$ cat src/rtl/hazard_forwarding_unit_if.sv
`default_nettype none
// +------------------------------------------------------------------------+
// | Module   : hazard_forwarding_unit_if                                    |
// | Brief    : Pipeline-side signal bundle for the hazard/forwarding unit.  |
// | Revision : 1.0 - initial release                                        |
// +------------------------------------------------------------------------+
interface hazard_forwarding_unit_if #(
  parameter int REG_ADDR_W  = 5,
  parameter int FWD_STAGES  = 2,
  parameter int FWD_SEL_W   = 2,
  parameter int STALL_CNT_W = 16
);
  logic [REG_ADDR_W-1:0]            id_ex_rs1;
  logic [REG_ADDR_W-1:0]            id_ex_rs2;
  logic [FWD_STAGES*REG_ADDR_W-1:0] stage_rd;
  logic [FWD_STAGES-1:0]            stage_regwrite;
  logic [REG_ADDR_W-1:0]            id_rs1;
  logic [REG_ADDR_W-1:0]            id_rs2;
  logic [REG_ADDR_W-1:0]            id_rd;
  logic                             id_use_rs1;
  logic                             id_use_rs2;
  logic                             id_regwrite;
  logic                             id_is_long;
  logic                             id_flush;
  logic                             id_ex_memread;
  logic [REG_ADDR_W-1:0]            id_ex_rd;
  logic                             ex_long_issue;
  logic [REG_ADDR_W-1:0]            ex_long_rd;
  logic [FWD_SEL_W-1:0]             forward_a;
  logic [FWD_SEL_W-1:0]             forward_b;
  logic                             stall;
  logic                             bubble;
  logic                             long_busy;
  logic                             long_done;
  logic [REG_ADDR_W-1:0]            long_done_rd;
  logic [STALL_CNT_W-1:0]           stall_count;

  modport master (
    output id_ex_rs1, id_ex_rs2, stage_rd, stage_regwrite,
    output id_rs1, id_rs2, id_rd, id_use_rs1, id_use_rs2, id_regwrite,
    output id_is_long, id_flush, id_ex_memread, id_ex_rd,
    output ex_long_issue, ex_long_rd,
    input  forward_a, forward_b, stall, bubble,
    input  long_busy, long_done, long_done_rd, stall_count
  );

  modport slave (
    input  id_ex_rs1, id_ex_rs2, stage_rd, stage_regwrite,
    input  id_rs1, id_rs2, id_rd, id_use_rs1, id_use_rs2, id_regwrite,
    input  id_is_long, id_flush, id_ex_memread, id_ex_rd,
    input  ex_long_issue, ex_long_rd,
    output forward_a, forward_b, stall, bubble,
    output long_busy, long_done, long_done_rd, stall_count
  );
endinterface
`default_nettype wire

$ cat src/rtl/hazard_forwarding_unit.sv
`default_nettype none
// +------------------------------------------------------------------------+
// | Module   : hazard_forwarding_unit                                       |
// | Brief    : N-stage operand forwarding, load-use stall and a single-     |
// |            entry scoreboard for the non-pipelined MUL/DIV unit.         |
// | Revision : 1.0 - initial release                                        |
// +------------------------------------------------------------------------+
module hazard_forwarding_unit #(
  parameter int REG_ADDR_W  = 5,
  parameter int FWD_STAGES  = 2,
  parameter int FWD_SEL_W   = 2,
  parameter int LONG_LAT    = 4,
  parameter int STALL_CNT_W = 16
) (
  input  logic                    clk,
  input  logic                    rst_n,
  hazard_forwarding_unit_if.slave bus
);
  localparam int c_CNT_W = 4;

  logic                   r_busy;
  logic [c_CNT_W-1:0]     r_cnt;
  logic [REG_ADDR_W-1:0]  r_lrd;
  logic [STALL_CNT_W-1:0] r_stall_cnt;

  logic [FWD_SEL_W-1:0]   w_fwd_a;
  logic [FWD_SEL_W-1:0]   w_fwd_b;
  logic                   w_load_use;
  logic                   w_lrd_live;
  logic                   w_raw;
  logic                   w_waw;
  logic                   w_struct;
  logic                   w_stall;
  logic                   w_done;

  // Walk oldest to youngest so the lowest matching index is the last writer.
  always_comb begin
    w_fwd_a = '0;
    w_fwd_b = '0;
    for (int i = FWD_STAGES - 1; i >= 0; i--) begin
      if (bus.stage_regwrite[i] && (bus.stage_rd[i*REG_ADDR_W +: REG_ADDR_W] != '0)) begin
        if (bus.stage_rd[i*REG_ADDR_W +: REG_ADDR_W] == bus.id_ex_rs1)
          w_fwd_a = FWD_SEL_W'(i + 1);
        if (bus.stage_rd[i*REG_ADDR_W +: REG_ADDR_W] == bus.id_ex_rs2)
          w_fwd_b = FWD_SEL_W'(i + 1);
      end
    end
  end

  assign w_load_use = bus.id_ex_memread && (bus.id_ex_rd != '0) &&
                      ((bus.id_use_rs1 && (bus.id_rs1 == bus.id_ex_rd)) ||
                       (bus.id_use_rs2 && (bus.id_rs2 == bus.id_ex_rd)));

  assign w_lrd_live = r_busy && (r_lrd != '0);
  assign w_raw      = w_lrd_live &&
                      ((bus.id_use_rs1 && (bus.id_rs1 == r_lrd)) ||
                       (bus.id_use_rs2 && (bus.id_rs2 == r_lrd)));
  assign w_waw      = w_lrd_live && bus.id_regwrite && (bus.id_rd == r_lrd);
  assign w_struct   = r_busy && bus.id_is_long;
  assign w_done     = r_busy && (r_cnt == c_CNT_W'(1));

  // A flushed decode slot must never hold the pipe.
  assign w_stall = !bus.id_flush && (w_load_use || w_raw || w_waw || w_struct);

  // A same-edge issue takes priority over completion so back-to-back ops chain.
  always_ff @(posedge clk or negedge rst_n) begin
    if (!rst_n) begin
      r_busy <= 1'b0;
      r_cnt  <= '0;
      r_lrd  <= '0;
    end else if (bus.ex_long_issue) begin
      r_busy <= 1'b1;
      r_cnt  <= c_CNT_W'(LONG_LAT);
      r_lrd  <= bus.ex_long_rd;
    end else if (r_busy) begin
      if (w_done) begin
        r_busy <= 1'b0;
        r_cnt  <= '0;
      end else begin
        r_cnt  <= r_cnt - c_CNT_W'(1);
      end
    end
  end

  always_ff @(posedge clk or negedge rst_n) begin
    if (!rst_n) begin
      r_stall_cnt <= '0;
    end else if (w_stall && (r_stall_cnt != '1)) begin
      r_stall_cnt <= r_stall_cnt + STALL_CNT_W'(1);
    end
  end

  assign bus.forward_a    = w_fwd_a;
  assign bus.forward_b    = w_fwd_b;
  assign bus.stall        = w_stall;
  assign bus.bubble       = w_stall;
  assign bus.long_busy    = r_busy;
  assign bus.long_done    = w_done;
  assign bus.long_done_rd = r_lrd;
  assign bus.stall_count  = r_stall_cnt;
endmodule
`default_nettype wire

$ cat src/flat_wrapper.sv
// flat-port wrapper written by rule: the top's interface ports become plain ports
module hazard_forwarding_unit_flat 
#(
  parameter int REG_ADDR_W  = 5,
  parameter int FWD_STAGES  = 2,
  parameter int FWD_SEL_W   = 2,
  parameter int LONG_LAT    = 4,
  parameter int STALL_CNT_W = 16
)
  (clk, rst_n, bus_id_ex_rs1, bus_id_ex_rs2, bus_stage_rd, bus_stage_regwrite, bus_id_rs1, bus_id_rs2, bus_id_rd, bus_id_use_rs1, bus_id_use_rs2, bus_id_regwrite, bus_id_is_long, bus_id_flush, bus_id_ex_memread, bus_id_ex_rd, bus_ex_long_issue, bus_ex_long_rd, bus_forward_a, bus_forward_b, bus_stall, bus_bubble, bus_long_busy, bus_long_done, bus_long_done_rd, bus_stall_count);
  hazard_forwarding_unit_if #(.REG_ADDR_W(REG_ADDR_W), .FWD_STAGES(FWD_STAGES), .FWD_SEL_W(FWD_SEL_W), .STALL_CNT_W(STALL_CNT_W)) bus_i ();
  input  logic clk;
  input  logic rst_n;
  input wire logic [$bits(bus_i.id_ex_rs1)-1:0] bus_id_ex_rs1;
  input wire logic [$bits(bus_i.id_ex_rs2)-1:0] bus_id_ex_rs2;
  input wire logic [$bits(bus_i.stage_rd)-1:0] bus_stage_rd;
  input wire logic [$bits(bus_i.stage_regwrite)-1:0] bus_stage_regwrite;
  input wire logic [$bits(bus_i.id_rs1)-1:0] bus_id_rs1;
  input wire logic [$bits(bus_i.id_rs2)-1:0] bus_id_rs2;
  input wire logic [$bits(bus_i.id_rd)-1:0] bus_id_rd;
  input wire logic [$bits(bus_i.id_use_rs1)-1:0] bus_id_use_rs1;
  input wire logic [$bits(bus_i.id_use_rs2)-1:0] bus_id_use_rs2;
  input wire logic [$bits(bus_i.id_regwrite)-1:0] bus_id_regwrite;
  input wire logic [$bits(bus_i.id_is_long)-1:0] bus_id_is_long;
  input wire logic [$bits(bus_i.id_flush)-1:0] bus_id_flush;
  input wire logic [$bits(bus_i.id_ex_memread)-1:0] bus_id_ex_memread;
  input wire logic [$bits(bus_i.id_ex_rd)-1:0] bus_id_ex_rd;
  input wire logic [$bits(bus_i.ex_long_issue)-1:0] bus_ex_long_issue;
  input wire logic [$bits(bus_i.ex_long_rd)-1:0] bus_ex_long_rd;
  output wire logic [$bits(bus_i.forward_a)-1:0] bus_forward_a;
  output wire logic [$bits(bus_i.forward_b)-1:0] bus_forward_b;
  output wire logic [$bits(bus_i.stall)-1:0] bus_stall;
  output wire logic [$bits(bus_i.bubble)-1:0] bus_bubble;
  output wire logic [$bits(bus_i.long_busy)-1:0] bus_long_busy;
  output wire logic [$bits(bus_i.long_done)-1:0] bus_long_done;
  output wire logic [$bits(bus_i.long_done_rd)-1:0] bus_long_done_rd;
  output wire logic [$bits(bus_i.stall_count)-1:0] bus_stall_count;
  assign bus_i.id_ex_rs1 = bus_id_ex_rs1;
  assign bus_i.id_ex_rs2 = bus_id_ex_rs2;
  assign bus_i.stage_rd = bus_stage_rd;
  assign bus_i.stage_regwrite = bus_stage_regwrite;
  assign bus_i.id_rs1 = bus_id_rs1;
  assign bus_i.id_rs2 = bus_id_rs2;
  assign bus_i.id_rd = bus_id_rd;
  assign bus_i.id_use_rs1 = bus_id_use_rs1;
  assign bus_i.id_use_rs2 = bus_id_use_rs2;
  assign bus_i.id_regwrite = bus_id_regwrite;
  assign bus_i.id_is_long = bus_id_is_long;
  assign bus_i.id_flush = bus_id_flush;
  assign bus_i.id_ex_memread = bus_id_ex_memread;
  assign bus_i.id_ex_rd = bus_id_ex_rd;
  assign bus_i.ex_long_issue = bus_ex_long_issue;
  assign bus_i.ex_long_rd = bus_ex_long_rd;
  assign bus_forward_a = bus_i.forward_a;
  assign bus_forward_b = bus_i.forward_b;
  assign bus_stall = bus_i.stall;
  assign bus_bubble = bus_i.bubble;
  assign bus_long_busy = bus_i.long_busy;
  assign bus_long_done = bus_i.long_done;
  assign bus_long_done_rd = bus_i.long_done_rd;
  assign bus_stall_count = bus_i.stall_count;
  hazard_forwarding_unit #(.REG_ADDR_W(REG_ADDR_W), .FWD_STAGES(FWD_STAGES), .FWD_SEL_W(FWD_SEL_W), .LONG_LAT(LONG_LAT), .STALL_CNT_W(STALL_CNT_W)) u_core (.clk(clk), .rst_n(rst_n), .bus(bus_i));
endmodule
$ cat config.mk
export PLATFORM = asap7
export DESIGN_NAME = hazard_forwarding_unit_flat
export DESIGN_NICKNAME = d
export VERILOG_FILES = /design/src/rtl/hazard_forwarding_unit_if.sv /design/src/rtl/hazard_forwarding_unit.sv /design/src/flat_wrapper.sv
export SDC_FILE = /design/constraint.sdc
export NUM_CORES = 1
export LEC_CHECK = 0
export BUFFER_PORTS_ARGS = -buffer_cell BUFx4_ASAP7_75t_R
export CAP_MARGIN = 5
export CELL_PAD_IN_SITES_DETAIL_PLACEMENT = 1
export CELL_PAD_IN_SITES_GLOBAL_PLACEMENT = 2
export CORE_ASPECT_RATIO = 0.7
export CORE_MARGIN = 1
export CORE_UTILIZATION = 32
export CORNER = BC
export DETAILED_ROUTE_END_ITERATION = 12
export MAX_ROUTING_LAYER = M5
export PLACE_DENSITY = 0.89
export SLEW_MARGIN = 20
export SYNTH_ARGS = -nofsm -noshare
export SYNTH_HDL_FRONTEND = slang
export SYNTH_SLANG_ARGS = --single-unit
$ cat constraint.sdc
# times in ps, capacitances in fF
create_clock -name clk -period 290 [get_ports clk]
set_input_delay 58 -clock clk [delete_from_list [all_inputs] [get_ports clk]]
set_output_delay 58 -clock clk [all_outputs]
set_load 5 [all_outputs]
==> impl_metrics.csv, run 1 <==
group,metric,value,unit
global_route,grt_pass1_vias,2255,
setup_path,path_cells,"XOR2x2 -> AND4x1 -> AND3x1 -> OR3x1 -> AO221x2 -> BUFx6f",
pwr,peakVddDrop,3.24,mV
clock_tree,cts.clk_slew.worst_paths,19,ps
logic_synthesis,syn_inst,207,
setup_path,arrival,225,ps
logic_synthesis,yosysMostFrequentCell,"XNOR2x2",
routing,drt-total-wl,697,um
global_route,gr-total-overflow,0,
setup_path,critPathBufInv,1,
placement,dp_slack,23.1,ps
die,fp-row-count,29,
worst_hold_path,min_path_type,"input pin to async pin",
clock_tree,cts_tree,"done",
logic_synthesis,synth_cell_types,27,
routing,ant_nets,0,
pwr,powerDensity,14100,mW/mm^2
pwr,pwr-share-clk,0.108,
clock_tree,clockBufferDepth,2,
global_route,grt_max_degree,27,
placement,hpwlAfterDp,607,um
timing,max_slew_margin,0.829,
logic_synthesis,yosysTopAreaCellShare,0.334,
die,io_pins,85,
logic_synthesis,synthFlopType,"DFFASRHQNx1",
placement,place_congestion,0.558,
logic_synthesis,synth_warnings,1,
timing,timing.final.ws_setup,6.83,ps
timing,fmax,3530,MHz
routing,dr.pass1.iters,3,
setup_path,critical_path_class,"register to output port",
timing,rsz0062_at_grt,"true",
pwr,power.net_switching,223,uW
logic_synthesis,ys_seq_elements,26,
timing,worst_slew_pin_slew,54.6,ps
timing,setup_violations,0,
setup_path,cpPeakStageDelay,58,ps
logic_synthesis,synth_common_cells,"38 x XNOR2x2, 26 x DFFASRHQNx1, 26 x INVx1, 18 x NOR2x1, 14 x XOR2x2",
die,die_area,135,um^2
pwr,p_sw_frac,0.379,
clock_tree,hold_buffers,0,
pwr,p_total,588,uW
pwr,cellInternalPower,365,uW
timing,timing.hold.ws,22.6,ps
placement,dpl.cell_count,372,
timing,post-route-min-period,283,ps
cells_and_area,diodes,0,
routing,drt_iter0_drc,39,
routing,num_vias,2270,
setup_path,required,232,ps
setup_path,critPathTopFamily,"flip-flops",
cells_and_area,drive_gt1_frac,0.536,
logic_synthesis,synth_area_leaders,"DFFASRHQNx1 33%, XNOR2x2 21%, XOR2x2 7.6%",
routing,wire_per_inst,1.83,um
clock_tree,root_buffer,"BUFx4",
die,die_h,10.0,um
logic_synthesis,synth_area_leader_cell,"DFFASRHQNx1",
global_route,grt_pass1_wl,1100,um
setup_path,worstSetupEndpointType,"output port",
logic_synthesis,synthArstFlopShare,1.00,
pwr,p_leak,26.9,nW
cells_and_area,fin_cells,381,
global_route,grt.m2_usage,0.138,
setup_path,cp_max_fo,5,
cells_and_area,syn_to_final_growth,41.4,%
logic_synthesis,syn_avg_cell_area,0.142,um^2
routing,vias_per_cell,5.96,
global_route,track_usage,0.0832,
routing,drc,0,
clock_tree,cts_buffers,3,
setup_path,critPathSlowestCell,"DFFASRHQNx1",
global_route,m3_usage,0.125,
clock_tree,cts.sinks,26,
die,start_util,0.330,
clock_tree,cts_max_level,1,
timing,finalHoldViolations,0,
global_route,busiest_layer,"M2",
clock_tree,worstSkewPairLatency,40,ps
logic_synthesis,yosysSeqAreaShare,0.334,
pwr,combPwrFrac,0.562,
timing,timing.clock.skew,2.75,ps
die,fp.dieW,13.5,um
global_route,m4_usage,0.0154,
setup_path,start_kind,"register",
timing,drv_slew,0,
job,cap_violations,0,
timing,post-route-period-util,0.976,
placement,port_buffers,84,
pwr,power_frac_seq,0.331,
die,core,89.2,um^2
cells_and_area,num-nets-final,381,
logic_synthesis,synth_area,29.5,um^2
outcome,run_status,"finished, final reports clean",
[through the flow]
| stage | util | TNS [ps] | instance area, um^2 |
|---|---|---|---|
| 5_1_grt | 0.467 | -0.888 | 41.7 |
| 4_1_cts | 0.464 | -4.64 | 41.4 |
| 3_5_place_dp | 0.457 | 0 | 40.8 |
| 3_3_place_gp | 0.457 | 0 | 40.8 |
| 2_1_floorplan | - | 0 | 30.6 |
| 6_report | 0.467 | 0 | 41.7 |
[timing repair]
| item | in CTS | in global routing |
|---|---|---|
| setup buffers | 4 | 2 |
| endpoints found under the setup margin | 2 | 2 |
| pin swaps | 3 | 7 |
| gates resized for setup | 1 | 4 |
[logic make-up (layout without fill, tap and decap cells)]
logic type	count (synthesis)	after routing	share of synthesized area
other cells	1	26	0.00148
flops	26	26	0.334
xor+xnor	55	55	0.301
buf+inv	31	122	0.0509
simple gates	70	70	0.226
compound gates	24	24	0.0870
[layer usage]
metal | wire (um) | vias to the layer above
M7 | 0 | -
M6 | 0 | 0
M5 | 67 | 0
M4 | 34 | 77
M3 | 326 | 106
M2 | 268 | 1202
M1 | - | 885
[power by group through the flow]
stage / registers, mW / logic (mW) / clock network [mW]
after floorplan: 0.196 / 0.220 / 0
after global placement: 0.199 / 0.323 / 0
after detailed placement: 0.199 / 0.326 / 0
after CTS: 0.195 / 0.330 / 0.0656
after global routing: 0.197 / 0.343 / 0.0680
final: 0.195 / 0.330 / 0.0634
[registers in the layout, summed over array words and instances (netlist names)]
name / flops
u_core.bus.long_done_rd: 5
u_core.bus.stall_count: 16
u_core.bus.long_busy: 1
u_core.r_cnt: 4
[cell type report]
| cell class | count | area [um^2] |
|---|---|---|
| Multi-Input combinational cell | 149 | 18.1 |
| Tie cell | 26 | 1.14 |
| Clock buffer | 3 | 0.306 |
| Inverter | 27 | 1.20 |
| Timing Repair Buffer | 92 | 9.42 |
| Tap cell | 58 | 1.69 |
| Sequential cell | 26 | 9.86 |
| Fill cell | 615 | 47.5 |
[final timing paths]
| path | start | to | slack, ps | depth (start not counted) |
|---|---|---|---|---|
| max | u_core.bus.long_done_rd[3] | bus_stall | 7 | 6 |
| min | rst_n | u_core.bus.stall_count[10] | 23 | 1 |
| max reg2reg | u_core.bus.stall_count[2] | u_core.bus.stall_count[5] | 24 | 7 |
| min reg2reg | u_core.bus.stall_count[7] | u_core.bus.stall_count[7] | 42 | 1 |
| max in group asynchronous | rst_n | u_core.bus.stall_count[15] | 253 | 1 |
| min in group clk | bus_ex_long_issue | u_core.r_cnt[3] | 33 | 2 |
[cell usage in the layout (no fill, tap or decap), drive strengths merged]
cell type	synthesis	final
BUF	4	95
XNOR2	41	41
INV	27	27
DFFASRHQN	26	26
TIEHI	1	26
NOR2	18	18
AND3	15	15
XOR2	14	14
AND4	11	11
AOI21	10	10
AND2	7	7
OA21	6	6
AO21	6	6
NAND2	5	5
OR4	5	5
OR3	4	4
OR5	3	3
AND5	2	2
OA211	1	1
AO221	1	1
No activity file was read; power rests on OpenSTA's default activity.
==> run 2, diff against run 1 <==
--- a/config.mk
+++ b/config.mk
@@ -7,16 +7,16 @@
 export LEC_CHECK = 0
 export BUFFER_PORTS_ARGS = -buffer_cell BUFx4_ASAP7_75t_R
 export CAP_MARGIN = 5
-export CELL_PAD_IN_SITES_DETAIL_PLACEMENT = 1
-export CELL_PAD_IN_SITES_GLOBAL_PLACEMENT = 2
+export CELL_PAD_IN_SITES_DETAIL_PLACEMENT = 0
+export CELL_PAD_IN_SITES_GLOBAL_PLACEMENT = 1
 export CORE_ASPECT_RATIO = 0.7
 export CORE_MARGIN = 1
-export CORE_UTILIZATION = 32
+export CORE_UTILIZATION = 39
 export CORNER = BC
 export DETAILED_ROUTE_END_ITERATION = 12
+export GPL_ROUTABILITY_DRIVEN = 0
 export MAX_ROUTING_LAYER = M5
-export PLACE_DENSITY = 0.89
-export SLEW_MARGIN = 20
+export PLACE_DENSITY = 0.88
 export SYNTH_ARGS = -nofsm -noshare
 export SYNTH_HDL_FRONTEND = slang
 export SYNTH_SLANG_ARGS = --single-unit
==> run 2 against run 1 <==
Against the previous run:
- first-iteration DRC count shrank 31%
- global-route usage grew 1.0 points
- clock skew grew 2.0 ps
- total power shrank 1.8%
- via count shrank 0.66%
- cell count shrank 1.8%
- worst setup slack lost 0.78 ps
- register-to-register slack is essentially flat
- worst hold slack lost 3.6 ps
- clock-buffer cell count is the same
- flip-flop and latch count is the same
==> impl_metrics.csv, run 2 (synthesis results as in run 1) <==
group,metric,value,unit
outcome,run_status,"finished, final reports clean",
placement,dp_slack,18.0,ps
timing,setup_violations,0,
die,fp-row-count,26,
clock_tree,worstSkewPairLatency,38,ps
pwr,peakVddDrop,4.21,mV
timing,fmax,3520,MHz
clock_tree,root_buffer,"BUFx2",
setup_path,arrival,226,ps
placement,port_buffers,84,
cells_and_area,final_common_cell,"BUFx4",
setup_path,start_kind,"register",
timing,drv_slew,0,
routing,wl_m3,287,um
timing,post-route-period-util,0.979,
pwr,p_sw_frac,0.388,
setup_path,critical_path_class,"register to output port",
cells_and_area,largest_register_ffs,16,
timing,max_slew_margin,0.829,
setup_path,cp_max_fo,3,
pwr,p_leak,26.6,nW
die,core,72.4,um^2
clock_tree,cts_buffers,3,
cells_and_area,syn_to_final_growth,39.8,%
pwr,combPwrFrac,0.565,
timing,rsz0062_at_grt,"false",
routing,dr.pass1.iters,3,
clock_tree,cts_max_level,1,
clock_tree,cts.clk_slew.worst_paths,34,ps
timing,timing.final.ws_setup,6.05,ps
global_route,grt_pass1_wl,1070,um
clock_tree,cts.sinks,26,
routing,vias_per_cell,6.03,
cells_and_area,layout_common_cells,"82 x BUFx4, 38 x XNOR2x2, 26 x INVx1, 26 x DFFASRHQNx1, 26 x TIEHIx1",
setup_path,rrSetupSlack,24,ps
job,cap_violations,0,
timing,timing.clock.skew,4.73,ps
routing,drt_iter0_drc,27,
timing,worst_slew_pin_slew,54.7,ps
clock_tree,clockBufferDepth,2,
timing,post-route-min-period,284,ps
die,start_util,0.407,
routing,ant_nets,0,
worst_hold_path,min_path_type,"input pin to async pin",
pwr,pwr-share-clk,0.101,
global_route,track_usage,0.0932,
setup_path,worstSetupEndpointType,"output port",
cells_and_area,drive_gt1_frac,0.534,
pwr,power_frac_seq,0.335,
pwr,power.net_switching,224,uW
routing,wire_per_inst,1.74,um
routing,wl_m2,259,um
clock_tree,cts_tree,"done",
timing,finalHoldViolations,0,
global_route,grt_max_degree,27,
die,die_h,9.27,um
cells_and_area,num-nets-final,379,
cells_and_area,diodes,0,
routing,num_vias,2255,
routing,drc,0,
die,fp.dieW,12.4,um
routing,drt-total-wl,649,um
routing,route.m4.wl,52,um
timing,tns,0,ps
die,io_pins,85,
global_route,gr-total-overflow,0,
pwr,cellInternalPower,353,uW
setup_path,required,232,ps
global_route,grt_pass1_vias,2251,
die,die_area,115,um^2
pwr,powerDensity,14000,mW/mm^2
placement,hpwlAfterDp,555,um
run 2: changes by cell type in the layout (fill, tap and decap cells not counted):
cell	change
BUFx2	+3
BUFx4	-3
BUFx6f	-3
BUFx4f	+2
BUFx3	-1
INVx3	+1
run 2: through the flow:
step | total power [mW] | instances | area, um^2 | hold slack, ps | util
after floorplan | 0.415 | 232 | 30.6 | 39.9 | -
after global placement | 0.520 | 366 | 40.5 | 42.2 | 0.560
after detailed placement | 0.521 | 366 | 40.5 | 42.6 | 0.560
after CTS | 0.581 | 374 | 41.2 | 21.6 | 0.569
after global routing | 0.598 | 374 | 41.2 | 18.1 | 0.569
final | 0.578 | 374 | 41.2 | 19.0 | 0.569
run 2: per-layer routing:
layer / up-vias / GRT usage / part of all wire
M3: 133 / 0.134 / 0.44
M4: 72 / 0.0180 / 0.080
M1: 882 / - / -
M7: - / - / 0
M5: 0 / 0.0326 / 0.077
M6: 0 / - / 0
M2: 1168 / 0.167 / 0.40
run 2: worst max-delay path, stage by stage, from the launching register on:
cell and delay, ps:
DFFASRHQNx1 56, XOR2x2 25, OA211x2 27, AND4x1 12
OR3x1 20, AO221x2 29, BUFx4f 18
run 2: final timing paths:
check,start,endpoint,depth (start not counted)
worst max register to register,u_core.bus.stall_count[3],u_core.bus.stall_count[9],7
worst min register to register,u_core.bus.stall_count[7],u_core.bus.stall_count[7],1
worst max-delay path,u_core.bus.long_done_rd[4],bus_bubble,6
min in group clk,bus_ex_long_rd[4],u_core.bus.long_done_rd[4],2
worst min-delay path,rst_n,u_core.bus.stall_count[11],1
max in group asynchronous,rst_n,u_core.bus.stall_count[14],1
run 2: layout make-up:
| type | count | area (um^2) |
|---|---|---|
| Clock buffer | 3 | 0.219 |
| Clock inverter | 1 | 0.0729 |
| Fill cell | 398 | 31.2 |
| Inverter | 27 | 1.20 |
| Multi-Input combinational cell | 149 | 18.1 |
| Sequential cell | 26 | 9.86 |
| Tap cell | 52 | 1.52 |
| Tie cell | 26 | 1.14 |
| Timing Repair Buffer | 90 | 9.13 |
run 2: repair_timing:
| item | CTS | global route |
|---|---|---|
| hold buffers | 0 | 0 |
| setup buffers | 4 | 0 |
| gates resized for setup | 0 | 3 |
| setup endpoints to repair | 2 | 2 |
run 2: power by group through the flow:
stage / clock (mW) / combinational (mW) / sequential, mW
final: 0.0581 / 0.326 / 0.193
after global routing: 0.0624 / 0.340 / 0.196
after CTS: 0.0598 / 0.328 / 0.194
after detailed placement: 0 / 0.323 / 0.198
after global placement: 0 / 0.322 / 0.198
after floorplan: 0 / 0.220 / 0.196
==> run 3, diff against run 2 <==
==> constraint.sdc (replaced) <==
# times in ps, capacitances in fF
create_clock -name clk -period 300 [get_ports clk]
set_input_delay 60 -clock clk [delete_from_list [all_inputs] [get_ports clk]]
set_output_delay 60 -clock clk [all_outputs]
set_load 5 [all_outputs]
==> run 3 against run 2 <==
Against the previous run:
- total power is 3.5% lower
- sequential power about the same
- global-route usage fell by 0.33 points
- clock skew fell by 0.59 ps
- design area down 0.32%
- via count increased by 1.6%
- cell count down 0.27%
- sequential share of layout area grew 0.076 points
- clock power about the same
==> impl_metrics.csv, run 3 (synthesis results as in run 1) <==
group,metric,value,unit
global_route,gr-total-overflow,0,
job,cap_violations,0,
timing,setup_violations,0,
pwr,pwr-share-clk,0.104,
clock_tree,cts_buffers,3,
clock_tree,hold_buffers,0,
setup_path,cp_max_fo,5,
timing,tns,0,ps
worst_hold_path,min_path_type,"input pin to async pin",
die,io_pins,85,
die,fp-row-count,26,
placement,dp_slack,26.0,ps
setup_path,required,240,ps
cells_and_area,syn_to_final_growth,39.4,%
timing,max_slew_margin,0.852,
routing,drc,0,
pwr,cellInternalPower,338,uW
routing,vias_per_cell,6.14,
global_route,grt_pass1_wl,1030,um
cells_and_area,diodes,0,
clock_tree,cts.clk_slew.worst_paths,36,ps
pwr,p_leak,26.5,nW
clock_tree,root_buffer,"BUFx2",
placement,port_buffers,84,
timing,timing.final.ws_setup,4.90,ps
routing,ant_nets,0,
setup_path,critical_path_class,"register to output port",
setup_path,arrival,235,ps
die,core,72.4,um^2
pwr,powerDensity,13600,mW/mm^2
setup_path,worstSetupEndpointType,"output port",
pwr,power_frac_seq,0.341,
clock_tree,cts_max_level,1,
routing,route.m4.wl,57,um
pwr,p_total,557,uW
pwr,power.net_switching,219,uW
routing,wl_m2,264,um
timing,fmax,3390,MHz
pwr,combPwrFrac,0.554,
timing,post-route-period-util,0.984,
clock_tree,cts_tree,"done",
pwr,p_sw_frac,0.393,
cells_and_area,multiInputGateArea,18.1,um^2
clock_tree,cts.sinks,26,
timing,finalHoldViolations,0,
global_route,track_usage,0.0898,
routing,drt_iter0_drc,37,
cells_and_area,drive_gt1_frac,0.530,
pwr,peakVddDrop,4.23,mV
cells_and_area,final_common_cell,"BUFx4",
timing,rsz0062_at_grt,"false",
cells_and_area,largest_register_ffs,16,
timing,post-route-min-period,295,ps
routing,drt-total-wl,662,um
clock_tree,worstSkewPairLatency,38,ps
routing,num_vias,2290,
timing,timing.clock.skew,4.14,ps
timing,drv_slew,0,
clock_tree,clockBufferDepth,2,
placement,hpwlAfterDp,558,um
cells_and_area,layout_common_cells,"84 x BUFx4, 38 x XNOR2x2, 26 x INVx1, 26 x DFFASRHQNx1, 26 x TIEHIx1",
die,die_h,9.27,um
setup_path,start_kind,"register",
outcome,run_status,"finished, final reports clean",
routing,wire_per_inst,1.77,um
routing,dr.pass1.iters,2,
die,die_area,115,um^2
clock_tree,cts_resized,0,
cells_and_area,num-nets-final,378,
global_route,grt_pass1_vias,2151,
cells_and_area,nFillCells,385,
cells_and_area,seqCellArea,9.86,um^2
timing,worst_slew_pin_slew,47.4,ps
routing,wl_m3,285,um
die,fp.dieW,12.4,um
clock_tree,postCtsSetupBuffers,2,
die,start_util,0.407,
global_route,grt_max_degree,27,
timing,timing.hold.ws,22.9,ps
run 3: cell count changes in the layout (fill, tap and decap cells not counted):
cell / before / now
AO221x2: 1 / 0
BUFx4: 82 / 84
AO221x1: 0 / 1
BUFx4f: 2 / 0
BUFx3: 6 / 5
run 3: final timing paths:
| kind | start | endpoint | slack, ps | cells past startpoint |
|---|---|---|---|---|
| min | rst_n | u_core.bus.stall_count[11] | 23 | 1 |
| min reg2reg | u_core.bus.stall_count[7] | u_core.bus.stall_count[7] | 43 | 1 |
| max | u_core.bus.long_done_rd[3] | bus_stall | 5 | 6 |
| min in group clk | bus_ex_long_issue | u_core.r_cnt[0] | 35 | 2 |
| max reg2reg | u_core.bus.long_done_rd[3] | u_core.bus.stall_count[2] | 31 | 8 |
| max in group asynchronous | rst_n | u_core.r_cnt[1] | 260 | 1 |
run 3: stage by stage:
step / instances / instance area [um^2] / utilization
CTS: 371 / 40.9 / 0.565
detailed placement: 365 / 40.4 / 0.559
global placement: 365 / 40.4 / 0.559
finish: 373 / 41.1 / 0.567
floorplan: 232 / 30.6 / -
global route: 373 / 41.1 / 0.567
run 3: cell type report:
cell class                      count  share of cell area
Tap cell                           52              0.0369
Clock buffer                        3             0.00532
Timing Repair Buffer               89               0.219
Tie cell                           26              0.0277
Inverter                           27              0.0291
Sequential cell                    26               0.240
Clock inverter                      1             0.00177
Multi-Input combinational cell    149               0.440
run 3: critical path, cell delays in order (launching register included):
cell and delay, ps:
DFFASRHQNx1 62, XOR2x2 31, AND4x1 21, AND3x1 19, OR3x1 12, AO221x1 23, BUFx4 25
run 3: per-layer routing:
layer / vias up / GRT usage / share of wire
M1: 879 / - / -
M2: 1184 / 0.164 / 0.40
M3: 160 / 0.125 / 0.43
M4: 67 / 0.0183 / 0.086
M5: 0 / 0.0329 / 0.082
M6: 0 / - / 0
M7: - / - / 0
run 3: power by group through the flow:
stage               clock (mW)  combinational [mW]  sequential [mW]
detailed placement           0               0.306            0.194
finish                  0.0582               0.309            0.190
floorplan                    0               0.212            0.189
global route            0.0605               0.319            0.193
global placement             0               0.304            0.194
CTS                     0.0590               0.309            0.190
